### config.mk
export PLATFORM = asap7
export DESIGN_NAME = pcie_traffic_gen
export DESIGN_NICKNAME = d
export VERILOG_FILES = /design/src/rtl/pcie_traffic_gen.sv
export SDC_FILE = /design/constraint.sdc
export NUM_CORES = 1
export LEC_CHECK = 0
export BUFFER_PORTS_ARGS = -buffer_cell BUFx2_ASAP7_75t_R
export CAP_MARGIN = 20
export CELL_PAD_IN_SITES_DETAIL_PLACEMENT = 0
export CELL_PAD_IN_SITES_GLOBAL_PLACEMENT = 1
export CORE_MARGIN = 1
export CORE_UTILIZATION = 42
export CORNER = TC
export CTS_CLUSTER_DIAMETER = 50
export DETAILED_ROUTE_END_ITERATION = 8
export GPL_TIMING_DRIVEN = 0
export PLACE_DENSITY = 0.85
export SLEW_MARGIN = 10
export SYNTH_ARGS = -nofsm -noshare
export SYNTH_HDL_FRONTEND = slang
export SYNTH_SLANG_ARGS = --single-unit
### constraint.sdc
# times in ps, capacitances in fF
create_clock -name clk -period 360 [get_ports clk]
set_input_delay 72 -clock clk [delete_from_list [all_inputs] [get_ports clk]]
set_output_delay 72 -clock clk [all_outputs]
set_load 2 [all_outputs]
### src/rtl/pcie_traffic_gen.sv
// Traffic sequencer for the PCIe transaction-layer FIFO datapath: init handshake,
// LFSR packet stream into the main FIFO, masked destination pops, run/error accounting.
module pcie_traffic_gen #(
  parameter int                DATA_W      = 6,
  parameter int                DEST_W      = 1,
  parameter int                N_PKT       = 16,
  parameter int                INIT_CYCLES = 2,
  parameter logic [DATA_W-1:0] SEED        = 6'h2B,
  parameter logic [DATA_W-1:0] TAPS        = 6'b110000,
  parameter int                TIMEOUT     = 64,
  localparam int               N_DEST      = 2 ** DEST_W,
  localparam int               CNT_W       = $clog2(N_PKT + 1)
) (
  input  logic              clk,
  input  logic              reset,
  input  logic              start,
  input  logic [N_DEST-1:0] pop_en,
  input  logic              pause_mf,
  input  logic [N_DEST-1:0] dest_empty,
  input  logic              idle_in,
  input  logic              error_in,
  output logic              init,
  output logic              push,
  output logic [DATA_W-1:0] data_out,
  output logic [N_DEST-1:0] pop,
  output logic              busy,
  output logic              done,
  output logic              err_flag,
  output logic [CNT_W-1:0]  push_count,
  output logic [CNT_W-1:0]  pop_count
);

  localparam int IC_W  = (INIT_CYCLES > 1) ? $clog2(INIT_CYCLES) : 1;
  localparam int TO_W  = (TIMEOUT > 1) ? $clog2(TIMEOUT) : 1;
  localparam int SUM_W = CNT_W + DEST_W + 1;

  localparam logic [CNT_W-1:0] N_PKT_C   = CNT_W'(N_PKT);
  localparam logic [CNT_W-1:0] CNT_MAX   = {CNT_W{1'b1}};
  localparam logic [IC_W-1:0]  INIT_LAST = IC_W'(INIT_CYCLES - 1);
  localparam logic [TO_W-1:0]  TO_LAST   = TO_W'(TIMEOUT - 1);

  typedef enum logic [2:0] {
    S_IDLE  = 3'd0,
    S_INIT  = 3'd1,
    S_RUN   = 3'd2,
    S_DRAIN = 3'd3,
    S_DONE  = 3'd4,
    S_ERR   = 3'd5
  } state_t;

  state_t            state_r, state_next_s;
  logic [DATA_W-1:0] lfsr_r, lfsr_next_s;
  logic [CNT_W-1:0]  push_count_r, pop_count_r, pop_next_s;
  logic [IC_W-1:0]   init_cnt_r;
  logic [TO_W-1:0]   drain_cnt_r;
  logic [SUM_W-1:0]  pop_inc_s, pop_sum_s;
  logic [N_DEST-1:0] pop_s;
  logic              push_s, fault_s, active_s;

  assign active_s    = (state_r == S_RUN) || (state_r == S_DRAIN);
  assign push_s      = (state_r == S_RUN) && !pause_mf && (push_count_r < N_PKT_C);
  assign pop_s       = active_s ? (pop_en & ~dest_empty) : {N_DEST{1'b0}};
  assign fault_s     = error_in || (pop_count_r > N_PKT_C);
  assign lfsr_next_s = {lfsr_r[DATA_W-2:0], ^(lfsr_r & TAPS)};

  // Saturating pop counter update from the number of pops this cycle
  always_comb begin
    pop_inc_s = '0;
    for (int d = 0; d < N_DEST; d++) begin
      pop_inc_s = pop_inc_s + SUM_W'(pop_s[d]);
    end
    pop_sum_s = SUM_W'(pop_count_r) + pop_inc_s;
    if (pop_sum_s > SUM_W'(CNT_MAX)) begin
      pop_next_s = CNT_MAX;
    end else begin
      pop_next_s = pop_sum_s[CNT_W-1:0];
    end
  end

  // Next-state logic; faults outrank the drain timeout, which outranks completion
  always_comb begin
    state_next_s = state_r;
    case (state_r)
      S_IDLE: begin
        if (start) state_next_s = S_INIT;
        else       state_next_s = S_IDLE;
      end
      S_INIT: begin
        if (fault_s)                        state_next_s = S_ERR;
        else if (init_cnt_r == INIT_LAST)   state_next_s = S_RUN;
        else                                state_next_s = S_INIT;
      end
      S_RUN: begin
        if (fault_s) state_next_s = S_ERR;
        else if ((push_count_r == N_PKT_C) ||
                 (push_s && (push_count_r == N_PKT_C - CNT_W'(1))))
          state_next_s = S_DRAIN;
        else
          state_next_s = S_RUN;
      end
      S_DRAIN: begin
        if (fault_s)                                   state_next_s = S_ERR;
        else if (drain_cnt_r == TO_LAST)               state_next_s = S_ERR;
        else if ((pop_count_r == N_PKT_C) && idle_in)  state_next_s = S_DONE;
        else                                           state_next_s = S_DRAIN;
      end
      S_DONE:  state_next_s = S_IDLE;
      S_ERR:   state_next_s = S_ERR;
      default: state_next_s = S_IDLE;
    endcase
  end

  // State, LFSR and counters; counts clear on start so a finished run stays readable
  always_ff @(posedge clk) begin
    if (reset) begin
      state_r      <= S_IDLE;
      lfsr_r       <= SEED;
      push_count_r <= '0;
      pop_count_r  <= '0;
      init_cnt_r   <= '0;
      drain_cnt_r  <= '0;
    end else begin
      state_r <= state_next_s;
      if (state_r == S_IDLE) lfsr_r <= SEED;
      else if (push_s)       lfsr_r <= lfsr_next_s;
      if ((state_r == S_IDLE) && start) begin
        push_count_r <= '0;
        pop_count_r  <= '0;
      end else begin
        if (push_s) push_count_r <= push_count_r + CNT_W'(1);
        pop_count_r <= pop_next_s;
      end
      init_cnt_r  <= (state_r == S_INIT)  ? init_cnt_r + IC_W'(1)  : '0;
      drain_cnt_r <= (state_r == S_DRAIN) ? drain_cnt_r + TO_W'(1) : '0;
    end
  end

  assign init       = (state_r == S_INIT);
  assign busy       = (state_r == S_INIT) || active_s;
  assign done       = (state_r == S_DONE);
  assign err_flag   = (state_r == S_ERR);
  assign push       = push_s;
  assign pop        = pop_s;
  assign data_out   = lfsr_r;
  assign push_count = push_count_r;
  assign pop_count  = pop_count_r;

endmodule

==> out/summary.log, run 1 <==
qor: yosys.dominant_register_cell_in_the_synthesized_netlist DFFHQNx1_ASAP7_75t_R
qor: floorplanning.floorplan.die.width 8.88 µm
qor: floorplanning.placement_rows 25
qor: critical_path.worstPathCellList INVx2, OR5x1, BUFx6f, INVx3, BUFx2
qor: routing.routed_via_density 5.76
qor: sta.fmaxAchievable 2880 MHz
qor: critical_path.critPathCaptureType output port
qor: finish.drive_gt1_frac 0.389
qor: cts.maximum_root_to_sink_buffer_count 2
qor: cts.tritoncts_buffer_count 3
qor: critical_path.crit_required 288 ps
qor: routing.dr.pass1.iters 2
qor: cts.tritoncts done
qor: sta.finalSetupViolations 0
qor: routing.first_iter_violations 41
qor: routing.post_drt_wl_per_cell 1.42 µm
qor: yosys.syn-mean-instance-area 0.121 µm²
qor: cts.post_cts_resize_count 0
qor: routing.vias 1429
qor: grt.grt_util_all_layers 0.0574
qor: grt.grt_overflow_total 0
qor: yosys.synth_commonest_cells 26 x DFFHQNx1_ASAP7_75t_R, 24 x INVx1_ASAP7_75t_R, 16 x AND3x1_ASAP7_75t_R, 13 x NAND2x1_ASAP7_75t_R, 9 x NOR2x1_ASAP7_75t_R
qor: routing.routed-wl-m4 29 µm
qor: yosys.synth_area 19.9 µm²
qor: yosys.synthesis.nets 175
qor: yosys.synth.most_common_cell DFFHQNx1_ASAP7_75t_R
qor: routing.postRouteAntennaNets 0
qor: routing.drt-m2-wl 130 µm
qor: critical_path.critPathTopFamily buffers and inverters
qor: floorplanning.die-area 78.9 µm²
qor: run.cap_viol_max_count 0
qor: routing.highest-signal-layer M5
qor: finish.synthToLayoutAreaGrowth 19.8%
qor: finish.antennaDiodeCount 0
qor: cts.cts_hold_buf 0
qor: yosys.yosys.area.top_type_share 0.381
qor: sta.setup_total_negative_slack 0 ps
qor: placed_design.place_area 23.6 µm²
qor: cts.worst_setup_hold_path_clk_slew 43 ps
qor: yosys.yosys.area.top_type DFFHQNx1_ASAP7_75t_R
qor: routing.dr_wl_m3 176 µm
qor: power.power_density 5720 nW/µm²
qor: yosys.ys_async_sr_fraction 0
qor: power.max-vdd-ir-drop 1.23 mV
qor: critical_path.crit_path_max_incr_delay 78 ps
qor: status.run_status complete, no violations
qor: critical_path.worstPathBufferInverterCount 4
qor: critical_path.critPathLaunchType register
qor: critical_path.critical_path.slowest_cell DFFHQNx1_ASAP7_75t_R
qor: grt.first_global_vias 1419
qor: yosys.synth-warning-count 1
qor: routing.drc_errors_left 0
qor: placed_design.port_buffers 31
qor: cts.ctsRootBufferMaster BUFx2_ASAP7_75t_R
qor: routing.wirelength 353 µm
qor: power.static-leakage-power 23.4 nW
qor: grt.pin_count_of_the_biggest_net_entering_global_routing 14
qor: placed_design.placed_cells 245
qor: sta.grt_setup_unrepaired no
qor: finish.finalCoreUtilization 0.519
qor: cts.post_cts.repair.setup_buffers 0
qor: sta.period_share 0.964
qor: cts.htree_num_levels 1
qor: yosys.synth-seq-area-share 0.381
qor: placed_design.dp_hpwl 283 µm
qor: grt.first_pass_grt_wire_length 580 µm
qor: floorplanning.die_height 8.88 µm
qor: sta.finalMaxSlewViolations 0
qor: critical_path.critPathKind register to output port
qor: floorplanning.io_pins 33
qor: finish.fillerInstances 263
qor: finish.finalNetCount 211
qor: yosys.synth.ff_latch_count 26
qor: yosys.post_synth_main_area_contributors DFFHQNx1_ASAP7_75t_R 38%, AND3x1_ASAP7_75t_R 7.0%, NAND2x1_ASAP7_75t_R 5.7%
qor: placed_design.place.gp.congestion 0.520
qor: floorplanning.start_util 0.433
qor: critical_path.timing.critical_path.fanout_max 10
qor: sta.final.setup_skew 5.06 ps
qor: cts.clock_sink_count 26
qor: critical_path.arrival 275 ps
qor: worst_hold_path.hold_class input port to register
qor: yosys.yosys.cell_types.count 30
qor: finish.post_route_non_filler_standard_cell_count 248
qor: cts.insertion_delay 51 ps
qor: sta.final-hold-violation-count 0
qor: sta.fin_crit 347 ps
qor: sta.max_slew_margin 0.780
qor: sta.worst_pin_slew 70.5 ps
qor: yosys.netlist_instances 164
qor: finish.final_area 23.8 µm²
qor: floorplanning.core_area 45.9 µm²
[worst paths after layout]
check	from	to	slack, ps	depth (start not counted)
worst min-delay path	reset	state_r[2]	41	2
worst max register to register	state_r[1]	pop_count[2]	16	10
worst min register to register	push_count[4]	push_count[4]	55	1
worst max-delay path	state_r[0]	push	13	5
[worst reg2reg max path, stage by stage (launching register included)]
cell and delay, ps:
DFFHQNx1_ASAP7_75t_R 56, BUFx3_ASAP7_75t_R 28, INVx1_ASAP7_75t_R 24, AND2x2_ASAP7_75t_R 28, AND3x1_ASAP7_75t_R 34, FAx1_ASAP7_75t_R 34
OR3x1_ASAP7_75t_R 47, OR2x2_ASAP7_75t_R 32, NOR2x1_ASAP7_75t_R 18, AO21x1_ASAP7_75t_R 19, AND2x2_ASAP7_75t_R 19
[routing by layer]
layer / global-route usage / vias up
M3: 0.120 / 66
M2: 0.109 / 743
M5: 0.0244 / 0
M6: 0 / 0
M1: - / 598
M7: 0 / -
M4: 0.0259 / 22
[power breakdown]
group / leakage, nW / total (W) / internal (W) / switching (W)
Clock: 0.205 / 0.0000335 / 0.00000877 / 0.0000248
Combinational: 17.5 / 0.0000161 / 0.00000726 / 0.00000879
Sequential: 5.67 / 0.0000866 / 0.0000857 / 0.000000953
Total: 23.4 / 0.000136 / 0.000102 / 0.0000345
[logic make-up after synthesis]
logic type      share of synthesized area
simple gates                        0.305
buf+inv                             0.111
compound gates                      0.159
flops                               0.381
xor+xnor                           0.0330
fa+ha+maj                          0.0103
[flip-flops by register name, indices dropped and copies added (netlist names)]
name and cells:
data_out 6, drain_cnt_r 6, init_cnt_r 1, pop_count 5
push_count 5, state_r 3
[layout by cell type (no fill, tap or decap), drive strengths merged]
master and n:
OAI21 4, AO32 1, AND3 17, BUF 44, AOI21 5, NOR2 9, DFFHQN 26, OR3 4
INV 28, AO21 8, FA 1, AND2 6, OR2 7, NAND2 13, AND4 1, AND5 2
OA31 1, OA21 6, OR5 2, NAND3 1, OR4 4, XOR2 3, XNOR2 1, OA211 4
[metrics by stage]
step	power, W	worst slack [ps]	hold slack (ps)
after floorplan	0.000102	27.9	54.8
after global placement	0.000107	19.1	56.7
after detailed placement	0.000107	14.2	56.8
after CTS	0.000137	11.9	39.7
after global routing	0.000140	1.12	40.0
final	0.000136	13.0	40.9
[final cells by class]
cell class	count	area [µm²]	share of cell area
Multi-Input combinational cell	100	10.1	0.424
Buffer	10	0.889	0.0373
Tap cell	50	1.46	0.0612
Clock buffer	3	0.219	0.00918
Sequential cell	26	7.58	0.318
Inverter	28	1.33	0.0557
Timing Repair Buffer	31	2.26	0.0949
(Power assumes the default switching activity.)
==> inputs of run 2 (changes only) <==
- CTS_BUF_LIST: not set -> BUFx4_ASAP7_75t_R BUFx8_ASAP7_75t_R BUFx16f_ASAP7_75t_R
- CTS_CLUSTER_DIAMETER: 50 -> not set
- PLACE_DENSITY: 0.85 -> 0.8
==> run 2 against run 1 <==
- combinational power barely moved
- routed wire length decreased by 2.8%
- global-route usage is 0.12 points lower
- worst hold slack gained 0.30 ps
- clock power up 30%
- setup slack better by 2.0 ps
- critical path type is now register to register
==> out/summary.log, run 2 (same netlist as run 1, synthesis figures left out) <==
qor: cts.tritoncts done
qor: power.max-vdd-ir-drop 1.65 mV
qor: finish.fillerInstances 257
qor: sta.fin_crit 345 ps
qor: sta.max_slew_margin 0.788
qor: critical_path.reg2reg_setup_slack 15 ps
qor: routing.vias 1427
qor: cts.htree_num_levels 1
qor: critical_path.critPathLaunchType register
qor: sta.grt_setup_unrepaired no
qor: floorplanning.die_height 8.88 µm
qor: run.cap_viol_max_count 0
qor: sta.final-hold-violation-count 0
qor: finish.leading_cell_type_in_the_layout_fill_and_taps_excluded BUFx2_ASAP7_75t_R
qor: floorplanning.die-area 78.9 µm²
qor: sta.final.setup_skew 3.16 ps
qor: critical_path.rr_worst_depth 10
qor: grt.first_global_vias 1403
qor: finish.finalNetCount 211
qor: sta.worst_pin_slew 67.7 ps
qor: floorplanning.core_area 45.9 µm²
qor: grt.pin_count_of_the_biggest_net_entering_global_routing 16
qor: sta.finalMaxSlewViolations 0
qor: floorplanning.start_util 0.433
qor: finish.drive_gt1_frac 0.397
qor: grt.first_pass_grt_wire_length 572 µm
qor: critical_path.crit_required 404 ps
qor: routing.first_iter_violations 20
qor: placed_design.dp_hpwl 271 µm
qor: power.power_density 6100 nW/µm²
qor: finish.antennaDiodeCount 0
qor: critical_path.crit_start state_r[1]
qor: critical_path.critPathCaptureType register
qor: finish.most_frequent_cells_in_the_layout 38 x BUFx2_ASAP7_75t_R, 25 x DFFHQNx1_ASAP7_75t_R, 24 x INVx1_ASAP7_75t_R
qor: cts.clock_sink_count 26
qor: placed_design.port_buffers 31
qor: sta.period_share 0.958
qor: sta.fmaxAchievable 2900 MHz
qor: cts.ctsRootBufferMaster BUFx4_ASAP7_75t_R
qor: critical_path.critPathKind register to register
qor: routing.post_drt_wl_per_cell 1.38 µm
qor: critical_path.regToRegEndpoint pop_count[2]
qor: floorplanning.floorplan.die.width 8.88 µm
qor: critical_path.timing.critical_path.fanout_max 9
qor: critical_path.timing.rr.start state_r[1]
qor: routing.dr.pass1.iters 2
qor: grt.grt_util_all_layers 0.0562
qor: power.static-leakage-power 23.7 nW
qor: floorplanning.io_pins 33
qor: routing.postRouteAntennaNets 0
qor: floorplanning.placement_rows 25
qor: sta.finalSetupViolations 0
qor: cts.tritoncts_buffer_count 3
qor: placed_design.place.gp.congestion 0.518
qor: routing.wirelength 343 µm
qor: placed_design.place_area 23.6 µm²
qor: cts.insertion_delay 55 ps
qor: critical_path.endpoint pop_count[2]
qor: finish.synthToLayoutAreaGrowth 20.7%
qor: worst_hold_path.hold_class input port to register
qor: sta.setup_total_negative_slack 0 ps
qor: routing.routed_via_density 5.73
qor: critical_path.arrival 389 ps
qor: cts.worst_setup_hold_path_clk_slew 29 ps
qor: cts.maximum_root_to_sink_buffer_count 2
qor: grt.grt_overflow_total 0
qor: routing.drc_errors_left 0
qor: status.run_status complete, no violations
qor: finish.final_area 24.0 µm²
-- run 2: per-layer routing --
| metal | part of all wire | vias up | global-route usage | wire, µm |
|---|---|---|---|---|
| M1 | - | 599 | - | - |
| M2 | 0.38 | 746 | 0.116 | 132 |
| M3 | 0.50 | 61 | 0.114 | 171 |
| M4 | 0.076 | 21 | 0.0238 | 26 |
| M5 | 0.032 | 0 | 0.0199 | 11 |
| M6 | 0 | 0 | 0 | 0 |
| M7 | 0 | - | 0 | 0 |
-- run 2: final cells by class --
type	instances	area, µm²	share of cell area
Sequential cell	26	7.60	0.317
Inverter	28	1.33	0.0553
Timing Repair Buffer	31	2.26	0.0942
Buffer	10	0.889	0.0371
Tap cell	50	1.46	0.0608
Multi-Input combinational cell	100	10.1	0.420
Clock buffer	3	0.306	0.0128
Clock inverter	1	0.0729	0.00304
-- run 2: how the worst min path moves through the flow --
stage | startpoint | endpoint | slack [ps] | depth (start not counted)
after floorplan | push_count[4] | push_count[4] | 55 | 1
after global placement | push_count[4] | push_count[4] | 57 | 1
after detailed placement | push_count[4] | push_count[4] | 58 | 1
after CTS | reset | state_r[2] | 40 | 2
after global routing | reset | state_r[2] | 41 | 2
final | reset | state_r[2] | 41 | 2
-- run 2: metrics by stage --
| step | hold slack [ps] | setup WS, ps | instances | util | power (W) |
|---|---|---|---|---|---|
| global placement | 56.9 | 19.9 | 245 | 0.514 | 0.000107 |
| global route | 40.6 | 2.79 | 249 | 0.523 | 0.000150 |
| CTS | 40.3 | 7.14 | 249 | 0.522 | 0.000147 |
| floorplan | 54.8 | 27.9 | 164 | - | 0.000102 |
| detailed placement | 57.6 | 17.3 | 245 | 0.514 | 0.000107 |
| finish | 41.2 | 15.0 | 249 | 0.523 | 0.000146 |
-- run 2: report_power, final --
group	switching [W]	leakage (nW)	internal, W
Sequential	0.00000101	5.72	0.0000860
Clock	0.0000270	0.435	0.0000164
Combinational	0.00000872	17.5	0.00000726
Total	0.0000367	23.7	0.000110
-- run 2: what timing repair did --
action	4_1_cts	5_1_grt
setup endpoints to repair	0	1
setup buffers	0	0
hold buffers	0	0
resized for setup	0	1
-- run 2: worst max-delay path, stage by stage (launching register included) --
cell                  delay [ps]
DFFHQNx1_ASAP7_75t_R          52
BUFx3_ASAP7_75t_R             27
INVx1_ASAP7_75t_R             24
AND2x2_ASAP7_75t_R            27
AND3x1_ASAP7_75t_R            34
FAx1_ASAP7_75t_R              33
OR3x1_ASAP7_75t_R             47
OR2x2_ASAP7_75t_R             32
NOR2x1_ASAP7_75t_R            17
AO21x1_ASAP7_75t_R            19
AND2x2_ASAP7_75t_R            19
==> inputs of run 3 (changes only) <==
- PLACE_DENSITY: 0.8 -> 0.88
==> run 3 against run 2 <==
- routed wire length fell by 10%
- combinational power hardly changed
- clock power fell by 10%
- clock skew down 0.67 ps
- critical path type is now register to output port
- sequential share of layout area is 0.055 points higher
- total power down 3.2%
- final cell count down 0.40%
- worst hold slack better by 0.83 ps
- largest cell class unchanged
- design area down 0.36%
- core utilization is 0.19 points lower
- critical endpoint is now push
- setup slack got worse by 3.0 ps
- non-clock buffer count unchanged
==> out/summary.log, run 3 (same netlist as run 1, synthesis figures left out) <==
qor: status.run_status complete, no violations
qor: run.cap_viol_max_count 0
qor: sta.setup_total_negative_slack 0 ps
qor: finish.seqCellArea 7.58 µm²
qor: finish.drive_gt1_frac 0.389
qor: routing.dr.pass1.iters 2
qor: critical_path.crit_required 288 ps
qor: finish.multiInputGateArea 10.1 µm²
qor: grt.first_global_vias 1337
qor: placed_design.place.gp.congestion 0.503
qor: power.static-leakage-power 23.6 nW
qor: critical_path.critPathKind register to output port
qor: cts.post_cts.repair.setup_buffers 0
qor: finish.finalNetCount 211
qor: finish.most_frequent_cells_in_the_layout 38 x BUFx2_ASAP7_75t_R, 26 x DFFHQNx1_ASAP7_75t_R, 24 x INVx1_ASAP7_75t_R
qor: sta.fmaxAchievable 2870 MHz
qor: critical_path.timing.critical_path.fanout_max 10
qor: sta.worst_pin_slew 66.5 ps
qor: cts.ctsRootBufferMaster BUFx4_ASAP7_75t_R
qor: floorplanning.die-area 78.9 µm²
qor: critical_path.arrival 276 ps
qor: floorplanning.placement_rows 25
qor: power.power_density 5930 nW/µm²
qor: critical_path.critPathCaptureType output port
qor: cts.insertion_delay 53 ps
qor: cts.htree_num_levels 1
qor: cts.worst_setup_hold_path_clk_slew 25 ps
qor: finish.synthToLayoutAreaGrowth 20.2%
qor: finish.fillerInstances 273
qor: power.max-vdd-ir-drop 1.35 mV
qor: sta.period_share 0.967
qor: cts.tritoncts_buffer_count 3
qor: grt.pin_count_of_the_biggest_net_entering_global_routing 14
qor: routing.postRouteAntennaNets 0
qor: critical_path.critPathLaunchType register
qor: sta.finalSetupViolations 0
qor: placed_design.dp_hpwl 254 µm
qor: cts.tritoncts done
qor: routing.routed_via_density 5.54
qor: routing.post_drt_wl_per_cell 1.24 µm
qor: sta.grt_setup_unrepaired no
qor: worst_hold_path.hold_class input port to register
qor: finish.antennaDiodeCount 0
qor: grt.first_pass_grt_wire_length 539 µm
qor: grt.grt_overflow_total 0
qor: cts.clock_sink_count 26
qor: floorplanning.floorplan.die.width 8.88 µm
qor: sta.setup_ws 12.0 ps
qor: cts.maximum_root_to_sink_buffer_count 2
qor: floorplanning.start_util 0.433
qor: cts.post_cts_resize_count 0
qor: routing.first_iter_violations 21
qor: placed_design.port_buffers 31
qor: routing.wirelength 308 µm
qor: routing.vias 1375
qor: floorplanning.io_pins 33
qor: cts.cts_hold_buf 0
qor: floorplanning.die_height 8.88 µm
qor: sta.max_slew_margin 0.792
qor: grt.grt_util_all_layers 0.0523
qor: sta.fin_crit 348 ps
qor: finish.leading_cell_type_in_the_layout_fill_and_taps_excluded BUFx2_ASAP7_75t_R
qor: sta.final-hold-violation-count 0
qor: sta.finalMaxSlewViolations 0
qor: routing.drc_errors_left 0
qor: sta.final.setup_skew 2.48 ps
qor: floorplanning.core_area 45.9 µm²
qor: placed_design.pre_cts_ws 18.6 ps
-- run 3: changes by cell type in the layout (fill, tap and decap cells not counted) --
cell,change
DFFHQNx1_ASAP7_75t_R,+1
DFFHQNx2_ASAP7_75t_R,-1
INVx3_ASAP7_75t_R,-1
-- run 3: final cells by class --
cell class | count | area share
Buffer | 10 | 0.0372
Multi-Input combinational cell | 100 | 0.422
Clock buffer | 3 | 0.0128
Timing Repair Buffer | 31 | 0.0945
Inverter | 28 | 0.0555
Tap cell | 50 | 0.0610
Sequential cell | 26 | 0.317
-- run 3: path summary, 6_finish.rpt --
kind | startpoint | end | slack, ps | cells after the start
worst max-delay path | state_r[0] | push | 12 | 5
worst min-delay path | reset | state_r[2] | 42 | 2
worst max register to register | state_r[1] | pop_count[2] | 20 | 10
worst min register to register | push_count[4] | push_count[4] | 56 | 1
-- run 3: report_power, final --
part	internal [W]	switching [W]
Sequential	0.0000860	0.000000978
Combinational	0.00000726	0.00000856
Clock	0.0000153	0.0000236
Total	0.000109	0.0000332
-- run 3: layer usage --
layer	global-route usage	vias to the layer above	share of wire	wire, µm
M7	0	-	0	0
M6	0	0	0	0
M5	0.0188	0	0.042	13
M4	0.0243	19	0.084	26
M3	0.0996	64	0.46	143
M2	0.113	694	0.41	125
M1	-	598	-	-
-- run 3: through the flow --
stage	hold slack, ps	util	power [W]	area, µm²	instances
floorplan	54.8	-	0.000102	19.9	164
global placement	56.4	0.514	0.000107	23.6	245
detailed placement	56.6	0.514	0.000107	23.6	245
CTS	41.3	0.521	0.000143	23.9	248
global route	42.1	0.521	0.000146	23.9	248
finish	42.0	0.521	0.000142	23.9	248
-- run 3: critical path, cell delays in order (launching register included) --
cell	delay, ps
DFFHQNx1_ASAP7_75t_R	74
INVx2_ASAP7_75t_R	28
OR5x1_ASAP7_75t_R	57
BUFx6f_ASAP7_75t_R	31
INVx3_ASAP7_75t_R	10
BUFx2_ASAP7_75t_R	21
